`config.mk`:
```
export PLATFORM = ihp-sg13g2
export DESIGN_NAME = oled_ctrl
export DESIGN_NICKNAME = d
export VERILOG_FILES = /design/src/rtl/oled_ctrl.sv
export SDC_FILE = /design/constraint.sdc
export NUM_CORES = 1
export LEC_CHECK = 0
export ABC_AREA = 1
export BUFFER_PORTS_ARGS = -buffer_cell sg13g2_buf_2
export CAP_MARGIN = 20
export CELL_PAD_IN_SITES_DETAIL_PLACEMENT = 2
export CELL_PAD_IN_SITES_GLOBAL_PLACEMENT = 2
export CORE_AREA = 18 18 127 130
export DETAILED_ROUTE_END_ITERATION = 8
export DIE_AREA = 0 0 145 148
export PLACE_DENSITY_LB_ADDON = 0.1
export SETUP_SLACK_MARGIN = 0.5
export SKIP_LAST_GASP = 1
export SLEW_MARGIN = 20
export SYNTH_ARGS = -nofsm -noshare
export SYNTH_HDL_FRONTEND = slang
export SYNTH_SLANG_ARGS = --single-unit
```
`constraint.sdc`:
```
create_clock -name clk_50m -period 1 [get_ports clk_50m]
set_input_delay 0.1 -clock clk_50m [delete_from_list [all_inputs] [get_ports clk_50m]]
set_output_delay 0.1 -clock clk_50m [all_outputs]
set_load 0.05 [all_outputs]
```
`src/rtl/oled_ctrl.sv`:
```
// SSD1306 sequencer: power-up wait, init LUT, optional RAM clear, then
// display arbitration of the shared I2C writer. OLED_CLEAR_EN enables CLEAR.
module oled_ctrl #(
    parameter int unsigned PWR_DLY  = 5000000,
    parameter logic [7:0]  CLR_FILL = 8'h00,
    parameter int unsigned COLS     = 128,
    parameter int unsigned PAGES    = 8
) (
    input  logic        clk_50m,
    input  logic        rst,
    output logic        o_init_req,
    input  logic [23:0] i_init_data,
    input  logic        i_init_done,
    input  logic        i_disp_req,
    input  logic [23:0] i_disp_data,
    output logic        o_disp_ack,
    input  logic        i_reinit,
    output logic        o_wr_req,
    output logic [23:0] o_wr_data,
    input  logic        i_wr_done,
    output logic        o_ready
);

    localparam int DLY_W = (PWR_DLY > 0) ? $clog2(PWR_DLY + 1) : 1;
    localparam logic [DLY_W-1:0] DLY_LAST =
        DLY_W'((PWR_DLY > 0) ? PWR_DLY - 1 : 0);

    typedef enum logic [1:0] {
        PWR,
        INIT,
        CLEAR,
        RUN
    } state_t;

    state_t           state;
    state_t           state_nx;
    logic [DLY_W-1:0] dly_cnt;
    logic             reinit_q;
    logic             reinit_pend;

    // A pulse arriving while already in RUN acts without waiting a cycle.
    assign reinit_pend = reinit_q | i_reinit;

`ifdef OLED_CLEAR_EN
    localparam logic [7:0] STEP_LAST = 8'(COLS + 2);
    localparam logic [2:0] PAGE_LAST = 3'(PAGES - 1);

    logic [7:0]  step;
    logic [2:0]  page;
    logic        clr_wrap;
    logic        clr_end;
    logic [23:0] clr_data;

    assign clr_wrap = (step == STEP_LAST);
    assign clr_end  = clr_wrap && (page == PAGE_LAST);

    always_ff @(posedge clk_50m or posedge rst) begin
        if (rst) begin
            step <= '0;
            page <= '0;
        end else if (state_nx == INIT) begin
            step <= '0;
            page <= '0;
        end else if (state == CLEAR && i_wr_done && !clr_end) begin
            if (clr_wrap) begin
                step <= '0;
                page <= page + 3'd1;
            end else begin
                step <= step + 8'd1;
            end
        end
    end

    // Page header: page address, column low nibble, column high nibble.
    always_comb begin
        clr_data = {16'h7840, CLR_FILL};
        if (step == 8'd0)
            clr_data = {16'h7800, 5'b10110, page};
        else if (step == 8'd1)
            clr_data = 24'h780000;
        else if (step == 8'd2)
            clr_data = 24'h780010;
    end
`endif

    always_ff @(posedge clk_50m or posedge rst) begin
        if (rst) begin
            state    <= PWR;
            dly_cnt  <= '0;
            reinit_q <= 1'b0;
        end else begin
            state <= state_nx;
            if (state == PWR && state_nx == PWR)
                dly_cnt <= dly_cnt + 1'b1;
            if (state == RUN && state_nx == INIT)
                reinit_q <= 1'b0;
            else if (state != PWR && i_reinit)
                reinit_q <= 1'b1;
        end
    end

    always_comb begin
        state_nx   = state;
        o_init_req = 1'b0;
        o_wr_req   = 1'b0;
        o_wr_data  = '0;
        o_disp_ack = 1'b0;
        o_ready    = 1'b0;
        unique case (state)
            PWR: begin
                if (PWR_DLY == 0 || dly_cnt == DLY_LAST)
                    state_nx = INIT;
            end
            INIT: begin
                o_init_req = 1'b1;
                o_wr_req   = 1'b1;
                o_wr_data  = i_init_data;
`ifdef OLED_CLEAR_EN
                if (i_init_done)
                    state_nx = CLEAR;
`else
                if (i_init_done)
                    state_nx = RUN;
`endif
            end
`ifdef OLED_CLEAR_EN
            CLEAR: begin
                o_wr_req  = 1'b1;
                o_wr_data = clr_data;
                if (i_wr_done && clr_end)
                    state_nx = RUN;
            end
`endif
            RUN: begin
                o_ready    = 1'b1;
                o_wr_req   = i_disp_req;
                o_wr_data  = i_disp_data;
                o_disp_ack = i_wr_done & i_disp_req;
                // An in-flight display write finishes before re-init.
                if (reinit_pend && (!i_disp_req || i_wr_done))
                    state_nx = INIT;
            end
            default: state_nx = PWR;
        endcase
    end

endmodule

```
==> flow_metrics.tcl, run 1 <==
set metrics [dict create \
    status "finished with violations" \
    violations "negative setup slack" \
    drtIter0Drc 69 \
    nets 449 \
    syn_inst 223 \
    synth_cell_type_count 19 \
    port_buffers 81 \
    fp.dieArea_um2 21460 \
    core_region_area_um2 11890 \
    grt_pass1_vias 2084 \
    placed_cells 357 \
    wl_mm 9.425 \
    utilization_pct 44.37 \
    layout-drive-gt1-share_pct 48.23 \
    p_clk_share_pct 22.6 \
    fmax_ghz 0.8791 \
    finClkSkew_ns 0.007622 \
    clock_latency_ns 0.20 \
    crit_type "reg -> reg" \
    root_buffer "buf_4" \
    ys_ff_latch 26 \
    cts_max_path_buffers 2 \
    p_leak_nw 448.3 \
    rsz0062_at_grt "true" \
    syn_to_final_growth_pct 83.01 \
    firstDrtPassIters 4 \
    rr_worst_depth 8 \
    design.portCount 82 \
    fin_crit_sh_pct 113.8 \
    final-max-slew-violation-count 0 \
    start_util_pct 24.24 \
    cp_max_fo 3 \
    wire_per_inst_um 23.80 \
    seqPwrFrac_pct 71.9 \
    combPwrFrac_pct 5.5 \
    ir_drop_v 0.006882 \
    pre_cts_ws_ns -0.1505 \
    diodes 0 \
    start_kind "flip-flop" \
    synth-seq-area-share_pct 44.18 \
    grt_pass1_wl_mm 14.26 \
    required_ns 1.08 \
    htree_levels 2 \
    tightest_slew_ns 0.2051 \
    rows 29 \
    fanout_violations 0 \
    grt_antenna_before_repair 0 \
    hold_violations 0 \
    powerDensity_nw_per_um2 364.3 \
    globalRouteTotalUtil_pct 5.913 \
    synthesis.nets 277 \
    num_vias 1886 \
    setup_ws_ns -0.1376 \
    gp_congestion 0.4837 \
    cts.clk_slew.worst_paths_ns 0.05 \
    grt_max_degree 9 \
    ys_warn_count 1 \
    vias_per_cell 4.763 \
    p_sw_share_pct 14.48 \
    layout.cells.non_filler 396 \
    syn-cell-area_um2 2883 \
    p_int_mw 1.644 \
    grt-ovfl-total 0 \
    holdWs_ns 0.07325 \
    num_tap_cells 0 \
    period_minus_slack_ns 1.138 \
    cts_sinks 26 \
    setup_viol 49 \
    numCtsBuffers 5 \
    place_hpwl_mm 7.403 \
    die_height_um 148 \
    maxCapViolCount 0 \
    fillers 812 \
    antenna_left 0 \
    min_path_type "in -> reg" \
    min_path_cells 3 \
    die_w_um 145 \
    ctsHoldBuffers 0 \
    p_sw_uw 278.4 \
    critical_path_arrival_ns 1.22 \
    max_slew_margin_pct 91.82 \
    power_mw 1.922 \
    end_kind "flip-flop" \
    drc 0 \
    syn_area_per_cell_um2 12.93 \
    cts_tree "built" \
]
-- through the flow --
step                      setup TNS, ns  area, um^2
final                            -4.393        5276
after global routing             -9.051        5276
after CTS                        -3.832        4879
after detailed placement         -1.759        4097
after global placement           -1.128        4097
after floorplan                -0.04817        2999
-- cell usage in the layout (no fill, tap or decap), drive strengths merged --
cell type and n:
buf 175, inv 49, nand2 47, o21ai 27
dfrbpq 26, nor2 18, nand3 14, xnor2 11
a21oi 7, nor3 7, nor2b 5, xor2 4
and2 2, nand2b 1, a22oi 1, and3 1
nand4 1
-- final cells by class --
class	count	area, um^2	share of cell area (%)
clock buffers	6	79.83	1.513
clock inverters	2	10.89	0.2063
flip-flops and latches	26	1294	24.52
multi-input cells	146	1531	29.02
repair buffers	169	2074	39.31
inverters	47	286.7	5.433
-- timing repair --
item                                    CTS  global route
endpoints found under the setup margin   54            54
pin swaps                                19            17
endpoints found under the hold margin     0             0
cloned                                    0             0
setup buffers                            20            11
gates resized for setup                  84            44
-- cells by family (layout without fill, tap and decap cells) --
family | after synthesis | after routing | synth area share (%)
AOI/OAI and AO/OA | 35 | 35 | 11.07
and+or+nand+nor | 96 | 96 | 27.31
buffers and inverters | 51 | 224 | 9.881
DFF | 26 | 26 | 44.18
xor gates and xnor gates | 15 | 15 | 7.552
-- synth_stat cells --
cell | instances | area, um^2
nor2b_1 | 5 | 45.36
buf_1 | 4 | 29.03
a22oi_1 | 1 | 10.85
a21oi_1 | 7 | 63.50
nor2_1 | 16 | 116.1
nand2_1 | 47 | 341.1
xor2_1 | 4 | 58.06
xnor2_1 | 11 | 159.7
dfrbpq_1 | 26 | 1274
and3_1 | 1 | 12.70
nand2b_1 | 1 | 9.072
nor3_2 | 3 | 48.99
o21ai_1 | 27 | 244.9
nand4_1 | 1 | 10.89
nor3_1 | 4 | 36.29
nor2_2 | 2 | 21.77
and2_1 | 2 | 18.14
nand3_1 | 14 | 127.0
inv_1 | 47 | 255.8
-- power groups by stage --
stage / registers, mW / logic (mW) / clock network, mW
CTS: 1.38 / 0.102 / 0.452
floorplan: 1.40 / 0.0211 / 0
global placement: 1.40 / 0.0949 / 0
detailed placement: 1.40 / 0.0996 / 0
finish: 1.38 / 0.106 / 0.435
global route: 1.38 / 0.116 / 0.487
-- layer usage --
metal | wire, um | up-vias | global-route usage, % | share of wire [%]
Metal1 | - | 1056 | - | -
Metal2 | 6361 | 824 | 17.72 | 67
Metal3 | 2967 | 6 | 7.211 | 31
Metal4 | 96 | 0 | 0.2861 | 1.0
Metal5 | 0 | - | 0 | 0
-- sequential cells by signal (all words and copies together), names as in the netlist --
| register | flops |
|---|---|
| state | 2 |
| dly_cnt | 23 |
| reinit_q | 1 |
-- final timing paths --
path | startpoint | to | slack (ns)
min in group asynchronous | rst | dly_cnt[6]$_DFFE_PP0P_ | 0.17
hold reg to reg | reinit_q$_DFFE_PP0P_ | reinit_q$_DFFE_PP0P_ | 0.30
hold / removal | i_init_done | state[1]$_DFF_PP0_ | 0.07
max in group asynchronous | rst | reinit_q$_DFFE_PP0P_ | 0.61
setup reg to reg | dly_cnt[0]$_DFFE_PP0P_ | dly_cnt[15]$_DFFE_PP0P_ | -0.14
setup / recovery | dly_cnt[0]$_DFFE_PP0P_ | dly_cnt[15]$_DFFE_PP0P_ | -0.14
-- worst max-delay path: stages (launching register included) --
cell and delay (ns):
dfrbpq_2 0.20, nand2_2 0.06, nor2_2 0.08, nand2_2 0.06, nor3_2 0.12, nand3_1 0.16, nor3_2 0.15, buf_1 0.11
xor2_1 0.09
Note: power is estimated with default switching activity, not from simulation.
==> run 2, diff against run 1 <==
--- a/config.mk
+++ b/config.mk
@@ -5,14 +5,13 @@
 export SDC_FILE = /design/constraint.sdc
 export NUM_CORES = 1
 export LEC_CHECK = 0
-export ABC_AREA = 1
 export BUFFER_PORTS_ARGS = -buffer_cell sg13g2_buf_2
 export CAP_MARGIN = 20
 export CELL_PAD_IN_SITES_DETAIL_PLACEMENT = 2
 export CELL_PAD_IN_SITES_GLOBAL_PLACEMENT = 2
-export CORE_AREA = 18 18 127 130
+export CORE_AREA = 18 18 123 126
 export DETAILED_ROUTE_END_ITERATION = 8
-export DIE_AREA = 0 0 145 148
+export DIE_AREA = 0 0 141 144
 export PLACE_DENSITY_LB_ADDON = 0.1
 export SETUP_SLACK_MARGIN = 0.5
 export SKIP_LAST_GASP = 1
==> flow_metrics.tcl, run 2 <==
set metrics [dict create \
    crit_type "reg -> reg" \
    p_sw_uw 286.7 \
    wl_mm 8.928 \
    largest_reg_flops 23 \
    setup_ws_ns -0.1347 \
    diodes 0 \
    rsz0062_at_grt "true" \
    p_clk_share_pct 23.0 \
    synth_top_area_cell "dfrbpq_1" \
    layout-drive-gt1-share_pct 47.12 \
    hold_violations 0 \
    final_cell_area_um2 5117 \
    dr_wl_metal3_mm 3.184 \
    synth.area.mux_share_pct 14.94 \
    dr_wl_metal4_um 16 \
    syn_area_per_cell_um2 17.34 \
    p_int_mw 1.666 \
    final_cell_mix "buf_2, buf_1, buf_8" \
    synthFlopType "dfrbpq_1" \
    cp-startpoint "dly_cnt[1]$_DFFE_PP0P_" \
    final-max-slew-violation-count 0 \
    fin_crit_sh_pct 113.5 \
    cts_max_path_buffers 2 \
    antenna_left 0 \
    register_area_um2 1286 \
    synth.area.top_cells "dfrbpq_1, mux2_1, xnor2_1" \
    ys_ff_latch 26 \
    multi_input_area_um2 1640 \
    cp_max_fo 5 \
    finClkSkew_ns 0.004167 \
    syn-cell-area_um2 2914 \
    min_path_type "in -> reg" \
    powerDensity_nw_per_um2 381.6 \
    grt_pass1_vias 1878 \
    vias_per_cell 5.266 \
    htree_levels 2 \
    fillers 717 \
    reg.largest.list "dly_cnt: 23 flops, state: 2 flops, reinit_q: 1 flops" \
    cts_sinks 26 \
    r2r-end "dly_cnt[2]$_DFFE_PP0P_" \
    synthMostInstantiatedCell "and2_1" \
    start_kind "flip-flop" \
    largest-register "dly_cnt" \
    grt_antenna_before_repair 0 \
    ctsHoldBuffers 0 \
    rows 28 \
    period_minus_slack_ns 1.135 \
    place_hpwl_mm 7.151 \
    gp_congestion 0.4430 \
    cp-endpoint "dly_cnt[2]$_DFFE_PP0P_" \
    syn_to_final_growth_pct 75.59 \
    ys_top_cells_by_count "and2_1, dfrbpq_1, mux2_1" \
    ir_drop_v 0.006174 \
    port_buffers 81 \
    fanout_violations 0 \
    metal2Wirelength_mm 5.727 \
    critical_path_arrival_ns 1.21 \
    design.portCount 82 \
    num_tap_cells 0 \
    required_ns 1.08 \
    placed_cells 291 \
    rr_worst_depth 7 \
    die_w_um 141 \
    start_util_pct 26.31 \
    globalRouteTotalUtil_pct 6.109 \
    numCtsBuffers 5 \
    maxCapViolCount 0 \
    grt_max_degree 9 \
    min_path_cells 3 \
    end_kind "flip-flop" \
    drc 0 \
    status "finished with violations" \
    synth_cell_type_count 24 \
    r2r_slack_ns -0.13 \
    grt-ovfl-total 0 \
    synth_comb_area_leader "simple AND/OR/NAND/NOR gates" \
    clock_latency_ns 0.20 \
    nets 365 \
    firstDrtPassIters 4 \
    place_area_um2 4044 \
    combPwrFrac_pct 6.0 \
    drtIter0Drc 53 \
    grt_pass1_wl_mm 13.74 \
    mostFrequentLayoutCell "buf_2" \
    seqPwrFrac_pct 71.0 \
    reg2reg_from "dly_cnt[1]$_DFFE_PP0P_" \
    tightest_slew_ns 0.2350 \
    violations "negative setup slack" \
    p_sw_share_pct 14.68 \
    p_leak_nw 418.6 \
    synthesis.nets 222 \
    synth-simple-area-share_pct 25.40 \
    wire_per_inst_um 28.62 \
    syn_inst 168 \
    synth-seq-area-share_pct 43.71 \
    fmax_ghz 0.8813 \
    root_buffer "buf_4" \
    cts_tree "built" \
    setup_viol 51 \
    ys_warn_count 1 \
    cts.clk_slew.worst_paths_ns 0.05 \
    layout.cells.non_filler 312 \
    synth.top_cell.area_share_pct 43.71 \
    fp.dieArea_um2 20300 \
    core_region_area_um2 11080 \
    synth_xor_area_share_pct 10.46 \
    max_slew_margin_pct 90.63 \
    die_height_um 144 \
    utilization_pct 46.20 \
    synth-compound-area-share_pct 2.740 \
    power_mw 1.953 \
    num_vias 1643 \
]
-- run 2: cell families after synthesis --
family | after synthesis
buffers and inverters | 11
DFF | 26
xor gates and xnor gates | 21
AOI/OAI and AO/OA | 8
and+or+nand+nor | 78
muxes | 24
-- run 2: timing repair --
action                                  4_1_cts  5_1_grt
resized for setup                            95       17
setup buffers                                 8        5
cloned                                        0        0
pin swaps                                    13        6
endpoints found under the setup margin       54       54
-- run 2: worst min-delay path by stage --
stage,startpoint,endpoint,slack [ns]
after detailed placement,dly_cnt[22]$_DFFE_PP0P_,dly_cnt[22]$_DFFE_PP0P_,0.28
after CTS,i_reinit,reinit_q$_DFFE_PP0P_,0.11
after global routing,i_reinit,reinit_q$_DFFE_PP0P_,0.09
final,i_reinit,reinit_q$_DFFE_PP0P_,0.10
after floorplan,i_reinit,reinit_q$_DFFE_PP0P_,0.22
after global placement,dly_cnt[22]$_DFFE_PP0P_,dly_cnt[22]$_DFFE_PP0P_,0.27
-- run 2: cell type report --
| cell class | count | area share [%] |
|---|---|---|
| Clock inverter | 2 | 0.2128 |
| Inverter | 4 | 0.4610 |
| Multi-Input combinational cell | 131 | 32.06 |
| Timing Repair Buffer | 143 | 40.57 |
| Clock buffer | 6 | 1.560 |
| Sequential cell | 26 | 25.14 |
-- run 2: power by group through the flow --
| stage | Combinational (mW) | Clock (mW) | Sequential [mW] |
|---|---|---|---|
| floorplan | 0.0387 | 0 | 1.41 |
| global placement | 0.113 | 0 | 1.41 |
| detailed placement | 0.116 | 0 | 1.41 |
| CTS | 0.116 | 0.462 | 1.39 |
| global route | 0.129 | 0.499 | 1.38 |
| finish | 0.118 | 0.449 | 1.39 |
-- run 2: critical path, cell delays in order (launching register included) --
cell      delay (ns)
dfrbpq_2        0.20
and4_1          0.18
buf_2           0.09
and3_1          0.15
nand4_1         0.13
buf_4           0.13
nand4_1         0.05
xnor2_1         0.09
-- run 2: through the flow --
step / worst slack, ns / hold slack, ns / setup TNS (ns)
detailed placement: -0.1409 / 0.2781 / -1.821
CTS: -0.1802 / 0.1062 / -4.239
global placement: -0.06120 / 0.2709 / -0.6425
floorplan: -0.1337 / 0.2166 / -1.175
finish: -0.1347 / 0.1003 / -3.016
global route: -0.2233 / 0.09085 / -6.749
-- run 2: routing by layer --
| metal | vias to the layer above | part of all wire (%) | track usage [%] |
|---|---|---|---|
| Metal1 | 882 | - | - |
| Metal2 | 755 | 64 | 17.32 |
| Metal3 | 6 | 36 | 8.111 |
| Metal4 | 0 | 0.18 | 0 |
| Metal5 | - | 0 | 0 |
==> run 3, diff against run 2 <==
--- a/config.mk
+++ b/config.mk
@@ -12,7 +12,7 @@
 export CORE_AREA = 18 18 123 126
 export DETAILED_ROUTE_END_ITERATION = 8
 export DIE_AREA = 0 0 141 144
-export PLACE_DENSITY_LB_ADDON = 0.1
+export PLACE_DENSITY = 0.84
 export SETUP_SLACK_MARGIN = 0.5
 export SKIP_LAST_GASP = 1
 export SLEW_MARGIN = 20
==> flow_metrics.tcl, run 3 (synthesis results as in run 2) <==
set metrics [dict create \
    p_leak_nw 426.6 \
    ir_drop_v 0.01014 \
    maxCapViolCount 0 \
    port_buffers 81 \
    fmax_ghz 0.8279 \
    setup_ws_ns -0.2079 \
    p_int_mw 1.657 \
    fillers 725 \
    num_vias 1656 \
    mostFrequentLayoutCell "buf_2" \
    rsz0062_at_grt "true" \
    period_minus_slack_ns 1.208 \
    cp_slowest_stage_delay_ns 0.19 \
    globalRouteTotalUtil_pct 5.828 \
    seqPwrFrac_pct 72.4 \
    crit_type "reg -> reg" \
    ctsHoldBuffers 0 \
    finClkSkew_ns 0.003833 \
    drc 0 \
    grt_max_degree 9 \
    diodes 0 \
    metal2Wirelength_mm 5.054 \
    fanout_violations 0 \
    setup_tns_ns -4.517 \
    required_ns 1.06 \
    root_buffer "buf_4" \
    grt_antenna_before_repair 0 \
    setup_viol 51 \
    p_sw_share_pct 13.55 \
    start_util_pct 26.31 \
    max_slew_margin_pct 91.99 \
    cts.clk_slew.worst_paths_ns 0.05 \
    start_kind "flip-flop" \
    crit_path_top_delay_cell "dfrbpq_2" \
    dr_wl_metal3_mm 4.661 \
    grt-ovfl-total 0 \
    wire_per_inst_um 31.22 \
    p_clk_share_pct 21.2 \
    final-max-slew-violation-count 0 \
    wl_mm 9.771 \
    final_cell_area_um2 4899 \
    combPwrFrac_pct 6.4 \
    hold_violations 0 \
    critical_path_arrival_ns 1.27 \
    tightest_slew_ns 0.2009 \
    layout.cells.non_filler 313 \
    place_area_um2 3999 \
    firstDrtPassIters 4 \
    cts_tree "built" \
    multi_input_area_um2 1633 \
    layout-drive-gt1-share_pct 45.37 \
    p_sw_uw 259.8 \
    crit_chain "and4_1 -> buf_1 -> buf_2 -> and3_1 -> nand4_1 -> buf_4 -> nand3_1 -> xnor2_1" \
    path_buf_inv 3 \
    fin_crit_sh_pct 120.8 \
    dr_wl_metal4_um 55 \
    largest_reg_flops 23 \
    min_path_type "in -> reg" \
    final_cell_mix "buf_2, buf_1, buf_8" \
    num_tap_cells 0 \
    nets 367 \
    cts_max_path_buffers 2 \
    holdWs_ns 0.09736 \
    violations "negative setup slack" \
    fp.dieArea_um2 20300 \
    gp_congestion 0.4666 \
    cp_max_fo 5 \
    cts_sinks 26 \
    drtIter0Drc 74 \
    grt_pass1_vias 1716 \
    status "finished with violations" \
    design.portCount 82 \
    syn_to_final_growth_pct 68.12 \
    reg.largest.list "dly_cnt: 23 flops, state: 2 flops, reinit_q: 1 flops" \
    cpLargestDelayFamily "simple AND/OR/NAND/NOR gates" \
    grt_pass1_wl_mm 13.18 \
    largest-register "dly_cnt" \
    clock_latency_ns 0.19 \
    die_height_um 144 \
    htree_levels 2 \
    register_area_um2 1286 \
    utilization_pct 44.23 \
    power_mw 1.917 \
    pre_cts_ws_ns -0.1894 \
    vias_per_cell 5.291 \
    die_w_um 141 \
    end_kind "flip-flop" \
    placed_cells 284 \
    place_hpwl_mm 7.428 \
    antenna_left 0 \
    numCtsBuffers 5 \
    powerDensity_nw_per_um2 391.3 \
    rows 28 \
    core_region_area_um2 11080 \
]
run 3: cell types whose count changed in the layout (fill, tap and decap cells not counted), sizes merged:
cell | previous run | this run
buf | 149 | 150
run 3: area by class of cell:
type,instances,share of cell area [%]
clock inverters,2,0.2222
multi-input cells,131,33.33
flip-flops and latches,26,26.26
inverters,4,0.4815
repair buffers,145,38.22
clock buffers,5,1.481
run 3: power groups by stage:
stage | clock [mW] | combinational, mW | sequential [mW]
floorplan | 0 | 0.0387 | 1.41
CTS | 0.422 | 0.119 | 1.39
global placement | 0 | 0.112 | 1.41
finish | 0.406 | 0.122 | 1.39
detailed placement | 0 | 0.119 | 1.41
global route | 0.454 | 0.132 | 1.39
run 3: tightest hold or removal path, stage by stage:
cell and delay (ns):
buf_2 0.06, o21ai_1 0.08, a21oi_1 0.03
run 3: final timing paths:
check,from,endpoint,slack (ns),cells after the start
setup / recovery,dly_cnt[1]$_DFFE_PP0P_,dly_cnt[1]$_DFFE_PP0P_,-0.21,8
hold / removal,i_init_done,state[1]$_DFF_PP0_,0.1,3
setup reg to reg,dly_cnt[1]$_DFFE_PP0P_,dly_cnt[1]$_DFFE_PP0P_,-0.21,8
hold reg to reg,dly_cnt[12]$_DFFE_PP0P_,dly_cnt[12]$_DFFE_PP0P_,0.30,1
max in group asynchronous,rst,dly_cnt[12]$_DFFE_PP0P_,0.59,3
min in group asynchronous,rst,dly_cnt[14]$_DFFE_PP0P_,0.19,2
run 3: what timing repair did:
action	CTS	global route
cloned	0	0
setup buffers	7	15
pin swaps	10	13
gates resized for setup	41	55
endpoints found under the setup margin	54	54
run 3: layer usage:
metal   vias up  part of all wire [%]  track usage [%]
Metal5        -                     0                0
Metal2      761                    52            13.33
Metal1      889                     -                -
Metal4        0                  0.56                0
Metal3        6                    48            10.25
